File: src/rtl/truth_table_sweeper_pkg.sv
`default_nettype none
//------------------------------------------------------------------------------
// Module   : sweep_pkg
// Purpose  : Shared definitions for the truth-table sweeper: controller state
//            encoding and the legal ranges of the sweep parameters.
// Ports    : none (package)
// Revision : 1.0 - initial release
//------------------------------------------------------------------------------
package sweep_pkg;

   typedef enum logic [1:0] {
      ST_IDLE  = 2'd0,
      ST_DRIVE = 2'd1,
      ST_DONE  = 2'd2
   } sweep_state_t;

   localparam int unsigned C_N_IN_MIN   = 1;
   localparam int unsigned C_N_IN_MAX   = 8;
   localparam int unsigned C_HOLD_MIN   = 1;
   localparam int unsigned C_HOLD_MAX   = 255;
   // Wide enough for HOLD-1 at the top of the legal HOLD range.
   localparam int unsigned C_HOLD_CNT_W = 8;

endpackage : sweep_pkg
`default_nettype wire

File: src/rtl/truth_table_sweeper_if.sv
`default_nettype none
//------------------------------------------------------------------------------
// Module   : truth_table_sweeper_if
// Purpose  : Bundles the sweep request/abort controls, the response of the
//            circuit under test and the sweeper results.
// Ports    : master - drives start, abort, dut_out; observes results
//            slave  - the sweeper itself
// Revision : 1.0 - initial release
//------------------------------------------------------------------------------
interface truth_table_sweeper_if #(
   parameter int N_IN = 3
) ();
   logic                 start;
   logic                 abort;
   logic                 dut_out;
   logic [N_IN-1:0]      vec_out;
   logic                 busy;
   logic                 done;
   logic                 pass;
   logic [N_IN:0]        err_count;
   logic [2**N_IN-1:0]   obs_table;

   modport master (
      output start, abort, dut_out,
      input  vec_out, busy, done, pass, err_count, obs_table
   );

   modport slave (
      input  start, abort, dut_out,
      output vec_out, busy, done, pass, err_count, obs_table
   );
endinterface : truth_table_sweeper_if
`default_nettype wire

File: src/rtl/truth_table_sweeper_hold_timer.sv
`default_nettype none
//------------------------------------------------------------------------------
// Module   : hold_timer
// Purpose  : Counts the cycles a stimulus vector has been held, 0..HOLD-1,
//            wrapping back to 0 after the last hold cycle.
// Ports    : clk   - clock
//            rst_n - asynchronous active-low reset
//            clr   - force count to 0
//            en    - advance the count
//            last  - count is at HOLD-1 (final, settled hold cycle)
// Revision : 1.0 - initial release
//------------------------------------------------------------------------------
module hold_timer
   import sweep_pkg::*;
#(
   parameter int HOLD = 20
) (
   input  wire logic clk,
   input  wire logic rst_n,
   input  wire logic clr,
   input  wire logic en,
   output logic      last
);

   localparam logic [C_HOLD_CNT_W-1:0] c_last_cnt = C_HOLD_CNT_W'(HOLD - 1);

   logic [C_HOLD_CNT_W-1:0] r_cnt;

   always_ff @(posedge clk or negedge rst_n) begin
      if (!rst_n) begin
         r_cnt <= '0;
      end else if (clr) begin
         r_cnt <= '0;
      end else if (en) begin
         r_cnt <= (r_cnt == c_last_cnt) ? '0 : r_cnt + C_HOLD_CNT_W'(1);
      end
   end

   assign last = (r_cnt == c_last_cnt);

endmodule : hold_timer
`default_nettype wire

File: src/rtl/truth_table_sweeper.sv
`default_nettype none
//------------------------------------------------------------------------------
// Module   : truth_table_sweeper
// Purpose  : Exhaustively drives every input vector to a combinational circuit
//            under test, holds each for HOLD cycles, samples the response on
//            the last hold cycle and compares it against EXPECTED.
// Ports    : clk   - clock, rising edge
//            rst_n - asynchronous active-low reset
//            sw    - slave side of truth_table_sweeper_if
//                    (start, abort, dut_out in; vec_out, busy, done, pass,
//                     err_count, obs_table out, all registered)
// Revision : 1.0 - initial release
//------------------------------------------------------------------------------
module truth_table_sweeper
   import sweep_pkg::*;
#(
   parameter int                  N_IN     = 3,
   parameter int                  HOLD     = 20,
   parameter logic [2**N_IN-1:0]  EXPECTED = 8'b1000_0000
) (
   input  wire logic               clk,
   input  wire logic               rst_n,
   truth_table_sweeper_if.slave    sw
);

   if (N_IN < int'(C_N_IN_MIN) || N_IN > int'(C_N_IN_MAX)) begin : g_bad_n_in
      $error("truth_table_sweeper: N_IN out of range");
   end
   if (HOLD < int'(C_HOLD_MIN) || HOLD > int'(C_HOLD_MAX)) begin : g_bad_hold
      $error("truth_table_sweeper: HOLD out of range");
   end

   localparam logic [N_IN-1:0] c_last_vec = '1;

   sweep_state_t          r_state, w_state_nxt;
   logic [N_IN-1:0]       r_vec, w_vec_nxt;
   logic [N_IN:0]         r_err, w_err_nxt;
   logic [2**N_IN-1:0]    r_obs, w_obs_nxt;
   logic                  r_busy, r_done, r_pass;
   logic                  w_tmr_clr, w_tmr_en, w_last;

   hold_timer #(.HOLD(HOLD)) u_hold_timer (
      .clk   (clk),
      .rst_n (rst_n),
      .clr   (w_tmr_clr),
      .en    (w_tmr_en),
      .last  (w_last)
   );

   always_ff @(posedge clk or negedge rst_n) begin
      if (!rst_n) begin
         r_state <= ST_IDLE;
         r_vec   <= '0;
         r_err   <= '0;
         r_obs   <= '0;
         r_busy  <= 1'b0;
         r_done  <= 1'b0;
         r_pass  <= 1'b0;
      end else begin
         r_state <= w_state_nxt;
         r_vec   <= w_vec_nxt;
         r_err   <= w_err_nxt;
         r_obs   <= w_obs_nxt;
         // Status flags are registered from the next state so they line up
         // with the state they describe.
         r_busy  <= (w_state_nxt == ST_DRIVE);
         r_done  <= (w_state_nxt == ST_DONE);
         r_pass  <= (w_state_nxt == ST_DONE) && (w_err_nxt == '0);
      end
   end

   always_comb begin
      w_state_nxt = r_state;
      w_vec_nxt   = r_vec;
      w_err_nxt   = r_err;
      w_obs_nxt   = r_obs;
      w_tmr_clr   = 1'b0;
      w_tmr_en    = 1'b0;
      case (r_state)
         ST_IDLE, ST_DONE: begin
            if (sw.start) begin
               w_state_nxt = ST_DRIVE;
               w_vec_nxt   = '0;
               w_err_nxt   = '0;
               w_obs_nxt   = '0;
               w_tmr_clr   = 1'b1;
            end
         end
         ST_DRIVE: begin
            // Abort wins over a sample/advance falling on the same edge;
            // partial results are kept.
            if (sw.abort) begin
               w_state_nxt = ST_IDLE;
               w_vec_nxt   = '0;
               w_tmr_clr   = 1'b1;
            end else begin
               w_tmr_en = 1'b1;
               if (w_last) begin
                  w_obs_nxt[r_vec] = sw.dut_out;
                  // At most 2**N_IN increments, so N_IN+1 bits never wrap.
                  if (sw.dut_out != EXPECTED[r_vec]) begin
                     w_err_nxt = r_err + (N_IN + 1)'(1);
                  end
                  if (r_vec == c_last_vec) begin
                     w_state_nxt = ST_DONE;
                  end else begin
                     w_vec_nxt = r_vec + N_IN'(1);
                  end
               end
            end
         end
         default: begin
            w_state_nxt = ST_IDLE;
            w_vec_nxt   = '0;
            w_tmr_clr   = 1'b1;
         end
      endcase
   end

   assign sw.vec_out   = r_vec;
   assign sw.busy      = r_busy;
   assign sw.done      = r_done;
   assign sw.pass      = r_pass;
   assign sw.err_count = r_err;
   assign sw.obs_table = r_obs;

endmodule : truth_table_sweeper
`default_nettype wire

File: src/flat_wrapper.sv
// flat-port wrapper written by rule: the top's interface ports become plain ports
module truth_table_sweeper_flat import sweep_pkg::*;
#(
   parameter int                  N_IN     = 3,
   parameter int                  HOLD     = 20,
   parameter logic [2**N_IN-1:0]  EXPECTED = 8'b1000_0000
)
  (clk, rst_n, sw_start, sw_abort, sw_dut_out, sw_vec_out, sw_busy, sw_done, sw_pass, sw_err_count, sw_obs_table);
  truth_table_sweeper_if #(.N_IN(N_IN)) sw_i ();
  input  wire logic clk;
  input  wire logic rst_n;
  input wire logic [$bits(sw_i.start)-1:0] sw_start;
  input wire logic [$bits(sw_i.abort)-1:0] sw_abort;
  input wire logic [$bits(sw_i.dut_out)-1:0] sw_dut_out;
  output wire logic [$bits(sw_i.vec_out)-1:0] sw_vec_out;
  output wire logic [$bits(sw_i.busy)-1:0] sw_busy;
  output wire logic [$bits(sw_i.done)-1:0] sw_done;
  output wire logic [$bits(sw_i.pass)-1:0] sw_pass;
  output wire logic [$bits(sw_i.err_count)-1:0] sw_err_count;
  output wire logic [$bits(sw_i.obs_table)-1:0] sw_obs_table;
  assign sw_i.start = sw_start;
  assign sw_i.abort = sw_abort;
  assign sw_i.dut_out = sw_dut_out;
  assign sw_vec_out = sw_i.vec_out;
  assign sw_busy = sw_i.busy;
  assign sw_done = sw_i.done;
  assign sw_pass = sw_i.pass;
  assign sw_err_count = sw_i.err_count;
  assign sw_obs_table = sw_i.obs_table;
  truth_table_sweeper #(.N_IN(N_IN), .HOLD(HOLD), .EXPECTED(EXPECTED)) u_core (.clk(clk), .rst_n(rst_n), .sw(sw_i));
endmodule
File: config.mk
export PLATFORM = ihp-sg13g2
export DESIGN_NAME = truth_table_sweeper_flat
export DESIGN_NICKNAME = d
export VERILOG_FILES = /design/src/rtl/truth_table_sweeper_pkg.sv /design/src/rtl/truth_table_sweeper_if.sv /design/src/rtl/truth_table_sweeper_hold_timer.sv /design/src/rtl/truth_table_sweeper.sv /design/src/flat_wrapper.sv
export SDC_FILE = /design/constraint.sdc
export NUM_CORES = 1
export LEC_CHECK = 0
export BUFFER_PORTS_ARGS = -buffer_cell sg13g2_buf_2
export CORE_UTILIZATION = 50
export DETAILED_ROUTE_END_ITERATION = 7
export PLACE_DENSITY = 0.76
export RECOVER_POWER = 50
export SETUP_SLACK_MARGIN = 0.15
export SKIP_LAST_GASP = 1
export SLEW_MARGIN = 5
export SYNTH_ARGS = -nofsm -noshare
export SYNTH_HDL_FRONTEND = slang
export SYNTH_SLANG_ARGS = --single-unit
File: constraint.sdc
create_clock -name clk -period 1.1 [get_ports clk]
set_input_delay 0.22 -clock clk [delete_from_list [all_inputs] [get_ports clk]]
set_output_delay 0.22 -clock clk [all_outputs]
set_load 0.005 [all_outputs]
# After elaboration in Yosys (flattened, before gate mapping)
# Memories as Yosys holds them, arrays and structs flattened.
# Index checks and enable logic that the tools add are counted.
# word_totals
register_bits	28
romBits	8
in_bits	5
output_inout_bits	18
elab_cells	66
memories	1
# mem_list
memory	depth	width	rd	rd_ports_with_merged_regs	write_ports	line_no	text
(no name shown)	8	1	1	0	0	truth_table_sweeper.sv:101	if (sw.dut_out != EXPECTED[r_vec]) begin
# classes
add_sub_neg	3
n_lt_le_gt_ge	2
n_eq_ne	12
n_mux	31
reduce_logical	9
# op_table
operator	count
$mux W8	6
$mux W4	4
$pmux W8 S2	1
$mux W3	4
$add A8 B1 Y8 const B	1
$bwmux W8	1
$eq A8 B5 Y1 const B	1
$mux W2	4
$pmux W4 S2	1
$mux W1	6
$ne A2 B2 Y1 const B	3
$ne A3 B3 Y1 const B	2
$pmux W3 S2	1
$add A4 B1 Y4 const B	1
$eq A2 B1 Y1 const B	2
$eq A2 B2 Y1 const B	2
$logic_not A4 Y1	1
$lt A3 B4 Y1 const B	1
$pmux W2 S2	1
$reduce_and A4 Y1	1
$reduce_bool A2 Y1	2
$add A3 B1 Y3 const B	1
$demux W1 S3	1
$eq A3 B3 Y1 const B	1
7 further kinds	8

# Depth between registers and ports, before layout
# Gate-level depths: netlist of run 1.
# logic_depth
ltp_word	9
depth_mapped	7

# Hierarchy
# A second synthesis of run 1 with hierarchy kept.
# unflattened
hier_cells	158
area_unflattened_um2	2531.1
# modules_own_cells
module	instances	cells_per_inst	area_each_um2	seq_area_each_um2
truth_table_sweeper	1	116	1807.1	881.8
hold_timer	1	42	723.9	391.9

# Worst setup path before layout of run 1
# No wires, ideal clock.
# synth_timing
path_type	register to register
startpoint	register u_core.u_hold_timer.r_cnt[3]
endpoint	register u_core.r_pass (netlist: u_core.sw.pass)
setup_time_ns	0.127
arrival_ns	1.028
setup_slack_ns	-0.054
path_stages_with_launch	7
path_buffers	1
cell_sequence	dfrbpq_1 -> or2_1 -> nor4_2 -> buf_8 -> and4_2 -> mux2_1 -> nor3_2
# synth_via
elab_chain_cells	6
# synth_rtl
item	line_no	text
start: declaration	truth_table_sweeper_hold_timer.sv:27	logic [C_HOLD_CNT_W-1:0] r_cnt;
start signal: assignment	truth_table_sweeper_hold_timer.sv:35	r_cnt <= (r_cnt == c_last_cnt) ? '0 : r_cnt + C_HOLD_CNT_W'(1);
$eq A8 B5 Y1 *	truth_table_sweeper_hold_timer.sv:39	assign last = (r_cnt == c_last_cnt);
$mux W2 / $mux W4 (equally long branches)	truth_table_sweeper.sv:98	if (w_last) begin
$mux W2 / $mux W4 (equally long branches)	truth_table_sweeper.sv:92	if (sw.abort) begin
$pmux W2 S2 / $pmux W4 S2 (equally long branches)	truth_table_sweeper.sv:79	case (r_state)
$eq A2 B2 Y1 / $logic_not A4 Y1 (equally long branches)	truth_table_sweeper.sv:68	r_pass <= (w_state_nxt == ST_DONE) && (w_err_nxt == '0);
$logic_and A1 B1 Y1 *	truth_table_sweeper.sv:68	
end signal: assignment	truth_table_sweeper.sv:68	
end: declaration	truth_table_sweeper.sv:39	logic r_busy, r_done, r_pass;
# Mark *: on every way between the ends. The rest lies on a longest branch, timed or not.
# A chain may end at the register's enable or synchronous reset.

# Worst setup path in the final report of run 1
# layout_timing
startpoint	register u_core.u_hold_timer.r_cnt[2]
endpoint	register u_core.r_pass (netlist: u_core.sw.pass)
# Same word-level chain as after synthesis.

==> results_dict.tcl, run 1 <==
set metrics [dict create \
    antenna_found_initial 0 \
    drt_iter0_markers 87 \
    cp.arrival_ps 1240 \
    max-slew-margin-rel_pct 90.6 \
    p_leak_nw 123 \
    clk_latency_ps 200 \
    nets 224 \
    yosysUniqueCellTypes 29 \
    fin_crit_ps 1170 \
    clk_pin_slew_ps 50 \
    drive_gt1_share_pct 22.4 \
    finalMaxSlewViolations 0 \
    viasPerCell 6.10 \
    cts.sinks 26 \
    fillerInstances 245 \
    endpoint_kind "flop" \
    yosysSeqAreaShare_pct 51.1 \
    fp-row-count 18 \
    wl_metal2_um 2340 \
    root_buffer "buf_4" \
    dieArea_sq_um 11200 \
    yosys_most_used_dff "dfrbpq_1" \
    port_buffers 22 \
    setup.worst_path.start_class "flop" \
    metal4WireLength_um 254 \
    worstPathMaxFanout 5 \
    postRouteAntennaNets 0 \
    worst_slew_pin_slew_ps 235 \
    worst_ep_required_time_ps 1170 \
    die_w_um 106 \
    place.gp.congestion 0.495 \
    setup_viol 14 \
    die_h_um 106 \
    critical_path_class "flop to flop" \
    min_period_over_period_pct 107 \
    cts_made_buffers 5 \
    synth_nets 159 \
    nWellTaps 0 \
    hold_viol 0 \
    initial_utilization_pct 52.3 \
    wl_metal3_um 2110 \
    max-vdd-ir-drop_v 0.00735 \
    drv_fanout 0 \
    synthCells 154 \
    synth_area_sq_um 2490 \
    syn_avg_cell_area_sq_um 16.2 \
    postCtsHoldBufs 0 \
    yosysWarnings 1 \
    grt_max_degree 9 \
    maxCapViolCount 0 \
    htreeDepth 2 \
    place_inst 200 \
    routedWlPerCell_um 21.5 \
    cts_tree "done" \
    p_total_w 0.00182 \
    rsz0062_at_grt "true" \
    gr-total-overflow 0 \
    grt_pass1_wl_um 7630 \
    core_area_sq_um 4770 \
    reg2reg_from "u_core.u_hold_timer.r_cnt[2]$_DFFE_PN0P_" \
    diodes 0 \
    grt_usage_pct 6.24 \
    drt-pass1-iter-count 4 \
    timing.final.ws_setup_ps -72.4 \
    crit_path_cell_trace "or2_1, nor4_2, and4_2, mux2_1, nor3_2" \
    ys_ff_latch 26 \
    vias 1335 \
    crit_slowest_cell "and4_2" \
    fmax_mhz 853 \
    powerDensity_nw_per_um2 595 \
    outcome "complete, but fails checks" \
    synthToLayoutAreaGrowth_pct 22.5 \
    cp_slowest_stage_delay_ps 260 \
    drc 0 \
    instances_no_fill 219 \
    clockBufferDepth 2 \
    wl_um 4700 \
    dpl.hpwl_um 3460 \
    grt_pass1_vias 1301 \
    cp-startpoint "u_core.u_hold_timer.r_cnt[2]$_DFFE_PN0P_" \
    fin_worst_skew_ps 7.62 \
    r2r_setup_slack_ps -70 \
    io_pins 23 \
    min_path_type "input port to asynchronous set/reset pin" \
    violations "negative setup slack" \
]
==> where the power goes <==
part           internal [W]  switching (W)
registers           0.00129     0.00000657
clock network      0.000174       0.000205
logic             0.0000482      0.0000913
total               0.00151       0.000303
==> metrics by stage <==
stage	util, %	worst slack [ps]	hold WS, ps	setup TNS (ps)	cell area (sq um)
floorplan	-	-14.0	275	-14.0	2530
global placement	59.9	-12.0	281	-12.0	2860
detailed placement	59.9	-36.9	286	-210	2860
CTS	63.3	-38.0	239	-141	3020
global route	64.1	-148	315	-2040	3060
finish	64.1	-72.4	297	-575	3060
==> state kept, by name, indices dropped and copies added, names as in the netlist <==
name                       flops
u_core.u_hold_timer.r_cnt      8
u_core.sw.obs_table            8
u_core.sw.vec_out              3
u_core.sw.err_count            4
u_core.sw.done                 1
u_core.r_state                 1
u_core.sw.pass                 1
==> cells in the mapped netlist, types with 2 or more instances <==
library cell / n / share of area, %
xor2_1: 2 / 1.2
nor3_2: 2 / 1.3
dfrbpq_1: 26 / 51
a21o_1: 3 / 1.5
nand4_1: 3 / 1.3
buf_1: 2 / 0.58
nand2_1: 10 / 2.9
a21oi_1: 12 / 4.4
a22oi_1: 2 / 0.87
buf_2: 3 / 1.1
mux2_1: 3 / 2.2
nor2b_1: 4 / 1.5
o21ai_1: 22 / 8.0
or2_1: 4 / 1.5
nor3_1: 3 / 1.1
and2_1: 4 / 1.5
inv_1: 7 / 1.5
nor2_1: 17 / 4.9
nand3_1: 6 / 2.2
xnor2_1: 3 / 1.7
nand2b_1: 8 / 2.9
==> cell families after synthesis <==
logic type / synth area share [%]
multiplexers: 2.18
AO/OA/AOI/OAI: 14.8
buffers and inverters: 4.73
flip-flops: 51.1
AND/OR/NAND/NOR: 24.4
XOR/XNOR: 2.91
==> layout by cell type (no fill, tap or decap), drive strengths merged <==
master   n
a22oi    2
xnor2    3
dfrbpq  26
nor2b    4
a21oi   12
inv      9
o21ai   22
nor4     2
xor2     2
nand4    3
mux2     3
nor3     5
and4     1
nand3    6
nand3b   1
or2      4
nor2    18
nand2   11
buf     70
and2     4
nand2b   8
a21o     3
==> worst paths after layout <==
check / cells past startpoint / to
worst min register to register: 2 / u_core.sw.obs_table[6]$_DFFE_PN0P_
worst min-delay path: 1 / u_core.r_state[0]$_DFF_PN0_
worst max-delay path: 5 / u_core.sw.pass$_DFF_PN0_
min in group clk: 2 / u_core.sw.obs_table[6]$_DFFE_PN0P_
max in group asynchronous: 2 / u_core.u_hold_timer.r_cnt[5]$_DFFE_PN0P_
worst max register to register: 5 / u_core.sw.pass$_DFF_PN0_
==> final cells by class <==
cell class              count  area (sq um)  area share (%)
repair buffers             65           528            17.3
inverters                   7          38.1            1.25
clock inverters             2          10.9           0.356
multi-input cells         114          1120            36.8
clock buffers               5          72.6            2.38
flip-flops and latches     26          1280            42.0
==> worst max-delay path: cells and delay by family, from the launching register on <==
| kind | cells | cell delay, ps |
|---|---|---|
| flip-flops | 1 | 190 |
| multiplexers | 1 | 190 |
| AND/OR/NAND/NOR | 4 | 670 |
==> routing by layer <==
metal | vias up | global-route usage (%) | share of wire (%)
Metal1 | 674 | - | -
Metal4 | 0 | 0.221 | 5.4
Metal2 | 609 | 16.0 | 50
Metal5 | - | 0 | 0
Metal3 | 52 | 9.60 | 45
==> repair_timing <==
item / in CTS / in global routing
pin swaps: 5 / 5
setup buffers: 8 / 4
setup endpoints to repair: 22 / 23
resized for setup: 6 / 5
No activity file was read; power rests on OpenSTA's default activity.
==> run 2: changes to the inputs <==
--- a/config.mk
+++ b/config.mk
@@ -8,10 +8,11 @@
 export BUFFER_PORTS_ARGS = -buffer_cell sg13g2_buf_2
 export CORE_UTILIZATION = 50
 export DETAILED_ROUTE_END_ITERATION = 7
+export HOLD_SLACK_MARGIN = 0.1
 export PLACE_DENSITY = 0.76
 export RECOVER_POWER = 50
+export REMOVE_ABC_BUFFERS = 1
 export SETUP_SLACK_MARGIN = 0.15
-export SKIP_LAST_GASP = 1
 export SLEW_MARGIN = 5
 export SYNTH_ARGS = -nofsm -noshare
 export SYNTH_HDL_FRONTEND = slang
==> results_dict.tcl, run 2 (synthesized netlist as in run 1, its figures left out) <==
set metrics [dict create \
    outcome "complete, but fails checks" \
    violations "negative setup slack" \
    worst_slew_pin_slew_ps 211 \
    cp_slowest_stage_delay_ps 180 \
    cts_tree "done" \
    fin_worst_skew_ps 6.14 \
    seq_area_sq_um 1270 \
    place.gp.congestion 0.472 \
    die_w_um 106 \
    instances_no_fill 229 \
    critical_path_class "flop to flop" \
    postCtsHoldBufs 0 \
    die_h_um 106 \
    viasPerCell 5.72 \
    cp_num_buf_inv 3 \
    drv_fanout 0 \
    crit_top_cell "buf_2" \
    nets 234 \
    crit_family "simple AND/OR/NAND/NOR gates" \
    port_buffers 22 \
    clk_pin_slew_ps 50 \
    cts.sinks 26 \
    fmax_mhz 884 \
    grt_pass1_wl_um 7510 \
    dieArea_sq_um 11200 \
    drive_gt1_share_pct 24.5 \
    place_inst 209 \
    htreeDepth 2 \
    routedWlPerCell_um 19.7 \
    powerDensity_nw_per_um2 567 \
    maxCapViolCount 0 \
    min_period_over_period_pct 103 \
    core_area_sq_um 4770 \
    crit_slowest_cell "dfrbpq_1" \
    timing.final.ws_setup_ps -31.4 \
    clockBufferDepth 2 \
    grt_max_degree 9 \
    setup.worst_path.start_class "flop" \
    cts_made_buffers 5 \
    utilization_pct 67.1 \
    multi_input_area_sq_um 1140 \
    dpl.hpwl_um 3390 \
    cp-startpoint "u_core.u_hold_timer.r_cnt[5]$_DFFE_PN0P_" \
    gr-total-overflow 0 \
    initial_utilization_pct 52.3 \
    io_pins 23 \
    cp.arrival_ps 1200 \
    drc 0 \
    fin_crit_ps 1130 \
    max-vdd-ir-drop_v 0.00702 \
    final_cell_mix "buf_1, buf_2, dfrbpq_1" \
    endpoint_kind "flop" \
    crit_path_cell_trace "or2_1, nor4_2, buf_2, buf_2, nand4_1, buf_1, nand3_1, o21ai_1" \
    hp-start "u_core.sw.obs_table[2]$_DFFE_PN0P_" \
    nWellTaps 0 \
    postRouteAntennaNets 0 \
    grt_usage_pct 6.20 \
    clk_latency_ps 200 \
    tns_ps -78.0 \
    diodes 0 \
    worstPathMaxFanout 5 \
    wl_um 4510 \
    rsz0062_at_grt "true" \
    final_common_cell "buf_1" \
    grt_pass1_vias 1312 \
    reg2reg_from "u_core.u_hold_timer.r_cnt[5]$_DFFE_PN0P_" \
    finalMaxSlewViolations 0 \
    synthToLayoutAreaGrowth_pct 28.3 \
    p_leak_nw 116 \
    drt_iter0_markers 80 \
    fp-row-count 18 \
    max-slew-margin-rel_pct 91.6 \
    setup_viol 4 \
    min_path_type "flop to flop" \
    worst_ep_required_time_ps 1170 \
    hold_viol 0 \
    fillerInstances 244 \
    vias 1311 \
    drt-pass1-iter-count 4 \
    root_buffer "buf_4" \
    antenna_found_initial 0 \
]
==> run 2: final timing paths <==
kind / endpoint / slack, ps / cells past startpoint
worst min-delay path: u_core.sw.obs_table[2]$_DFFE_PN0P_ / 300 / 2
worst max register to register: u_core.sw.err_count[1]$_DFF_PN0_ / -30 / 8
max in group asynchronous: u_core.sw.pass$_DFF_PN0_ / 510 / 2
worst max-delay path: u_core.sw.err_count[1]$_DFF_PN0_ / -30 / 8
min in group asynchronous: u_core.u_hold_timer.r_cnt[4]$_DFFE_PN0P_ / 310 / 1
worst min register to register: u_core.sw.obs_table[2]$_DFFE_PN0P_ / 300 / 2
==> run 2: stage by stage <==
step / hold WS [ps] / setup slack, ps / area [sq um] / total power [W]
after global placement: 280 / -38.3 / 2920 / 0.00145
after floorplan: 275 / -200 / 2410 / 0.00138
after global routing: 306 / -144 / 3200 / 0.00188
after detailed placement: 284 / -79.3 / 2920 / 0.00145
final: 297 / -31.4 / 3200 / 0.00182
after CTS: 238 / -26.8 / 3090 / 0.00183
==> run 2: cell type report <==
cell class	instances	share of cell area, %
multi-input cells	114	35.5
flip-flops and latches	26	39.8
repair buffers	75	20.9
clock inverters	2	0.340
inverters	7	1.19
clock buffers	5	2.27
==> run 2: timing repair <==
item,in CTS,in global routing
setup buffers,7,6
pin swaps,20,12
setup endpoints to repair,26,27
resized for setup,12,12
==> run 2: where the power goes <==
group | total (W) | internal [W] | switching, W
Clock | 0.000377 | 0.000174 | 0.000204
Sequential | 0.00130 | 0.00129 | 0.00000466
Combinational | 0.000143 | 0.0000534 | 0.0000894
==> run 2: worst min-delay path, stage by stage (launching register included) <==
cell      delay [ps]
dfrbpq_1         180
o21ai_1           40
o21ai_1           40
==> run 2: layer usage <==
metal	track usage, %	wire length [um]
Metal3	9.30	1990
Metal5	0	0
Metal4	0	223
Metal2	16.4	2300
==> run 3: changes to the inputs <==
--- a/config.mk
+++ b/config.mk
@@ -6,10 +6,11 @@
 export NUM_CORES = 1
 export LEC_CHECK = 0
 export BUFFER_PORTS_ARGS = -buffer_cell sg13g2_buf_2
-export CORE_UTILIZATION = 50
+export CORE_UTILIZATION = 52
+export CTS_BUF_LIST = sg13g2_buf_2
 export DETAILED_ROUTE_END_ITERATION = 7
 export HOLD_SLACK_MARGIN = 0.1
-export PLACE_DENSITY = 0.76
+export PLACE_DENSITY = 0.79
 export RECOVER_POWER = 50
 export REMOVE_ABC_BUFFERS = 1
 export SETUP_SLACK_MARGIN = 0.15
==> results_dict.tcl, run 3 (synthesized netlist as in run 1, its figures left out) <==
set metrics [dict create \
    worstPathMaxFanout 5 \
    clk_pin_slew_ps 80 \
    critical_path_class "flop to flop" \
    max-vdd-ir-drop_v 0.00554 \
    worst_ep_required_time_ps 1190 \
    fp-row-count 17 \
    timing.final.ws_setup_ps -103 \
    drv_fanout 0 \
    grt_max_degree 9 \
    diodes 0 \
    hold_viol 0 \
    cts_tree "done" \
    final_cell_mix "buf_2, buf_1, dfrbpq_1" \
    grt_pass1_vias 1304 \
    cts.sinks 26 \
    fin_worst_skew_ps 9.64 \
    wl_metal3_um 2020 \
    clk_latency_ps 210 \
    final_common_cell "buf_2" \
    crit_slowest_cell "and4_2" \
    max-slew-margin-rel_pct 90.3 \
    antenna_found_initial 0 \
    die_h_um 104 \
    cp.depth 5 \
    crit_family "simple AND/OR/NAND/NOR gates" \
    endpoint_kind "flop" \
    viasPerCell 6.21 \
    gr-total-overflow 0 \
    io_pins 23 \
    die_w_um 104 \
    nets 223 \
    drt_iter0_markers 119 \
    nWellTaps 0 \
    fin_crit_ps 1200 \
    wl_um 5090 \
    dieArea_sq_um 10900 \
    finalMaxSlewViolations 0 \
    violations "negative setup slack" \
    drive_gt1_share_pct 28.4 \
    crit_path_cell_trace "nand2b_1, nor4_2, and4_2, mux2_1, nor3_2" \
    metal4WireLength_um 499 \
    wl_metal2_um 2560 \
    powerDensity_nw_per_um2 555 \
    root_buffer "buf_2" \
    routedWlPerCell_um 23.3 \
    worst_slew_pin_slew_ps 244 \
    cp_num_buf_inv 0 \
    p_leak_nw 101 \
    grt_pass1_wl_um 8010 \
    drt-pass1-iter-count 4 \
    multi_input_area_sq_um 1160 \
    cp.arrival_ps 1290 \
    postRouteAntennaNets 0 \
    core_area_sq_um 4410 \
    maxCapViolCount 0 \
    min_period_over_period_pct 109 \
    reg2reg_depth 5 \
    hold_ws_ps 263 \
    post-place-ws_ps -91.2 \
    rsz0062_at_grt "true" \
    drc 0 \
    dpl.hpwl_um 3480 \
    seq_area_sq_um 1280 \
    fmax_mhz 831 \
    cts_made_buffers 5 \
    grt_usage_pct 6.66 \
    place.gp.congestion 0.471 \
    setup.worst_path.start_class "flop" \
    tns_ps -917 \
    initial_utilization_pct 56.6 \
    synthToLayoutAreaGrowth_pct 24.9 \
    port_buffers 22 \
    htreeDepth 2 \
    cp_slowest_stage_delay_ps 260 \
    outcome "complete, but fails checks" \
    min_path_type "input port to asynchronous set/reset pin" \
    vias 1353 \
    r2r_setup_slack_ps -100 \
    setup_viol 18 \
    clockBufferDepth 2 \
    fillerInstances 204 \
]
[run 3: what timing repair did]
action | in CTS | in global routing
pin swaps | 18 | 11
endpoints found under the setup margin | 24 | 28
setup buffers | 11 | 0
hold buffers | 0 | 0
gates resized for setup | 13 | 18
[run 3: layout make-up]
cell class | instances | area share [%]
flip-flops and latches | 26 | 40.9
multi-input cells | 114 | 37.4
repair buffers | 64 | 18.6
clock inverters | 2 | 0.349
clock buffers | 5 | 1.46
inverters | 7 | 1.22
[run 3: metal layers]
layer | vias up | global-route usage (%) | part of all wire [%]
Metal4 | 4 | 0.224 | 9.8
Metal2 | 599 | 18.3 | 50
Metal3 | 78 | 9.32 | 40
Metal1 | 672 | - | -
Metal5 | - | 0 | 0.079
[run 3: power breakdown]
group | switching [W] | internal, W | total, W
clock network | 0.000200 | 0.0000971 | 0.000297
logic | 0.0000943 | 0.0000496 | 0.000144
registers | 0.00000791 | 0.00128 | 0.00129
total | 0.000302 | 0.00143 | 0.00173
[run 3: path summary, 6_finish.rpt]
| kind | from | to |
|---|---|---|
| setup / recovery | u_core.u_hold_timer.r_cnt[7]$_DFFE_PN0P_ | u_core.sw.pass$_DFF_PN0_ |
| hold / removal | rst_n | u_core.r_state[0]$_DFF_PN0_ |
| setup reg to reg | u_core.u_hold_timer.r_cnt[7]$_DFFE_PN0P_ | u_core.sw.pass$_DFF_PN0_ |
| hold reg to reg | u_core.sw.obs_table[1]$_DFFE_PN0P_ | u_core.sw.obs_table[1]$_DFFE_PN0P_ |
| max in group asynchronous | rst_n | u_core.sw.err_count[0]$_DFF_PN0_ |
| min in group clk | sw_start | u_core.r_state[0]$_DFF_PN0_ |
[run 3: per-stage QoR]
step / utilization (%) / power [W] / area, sq um / instances
4_1_cts: 68.7 / 0.00172 / 3030 / 218
3_5_place_dp: 64.5 / 0.00145 / 2850 / 200
5_1_grt: 70.6 / 0.00178 / 3120 / 218
2_1_floorplan: - / 0.00138 / 2410 / 147
6_report: 70.6 / 0.00173 / 3120 / 218
3_3_place_gp: 64.5 / 0.00144 / 2850 / 200
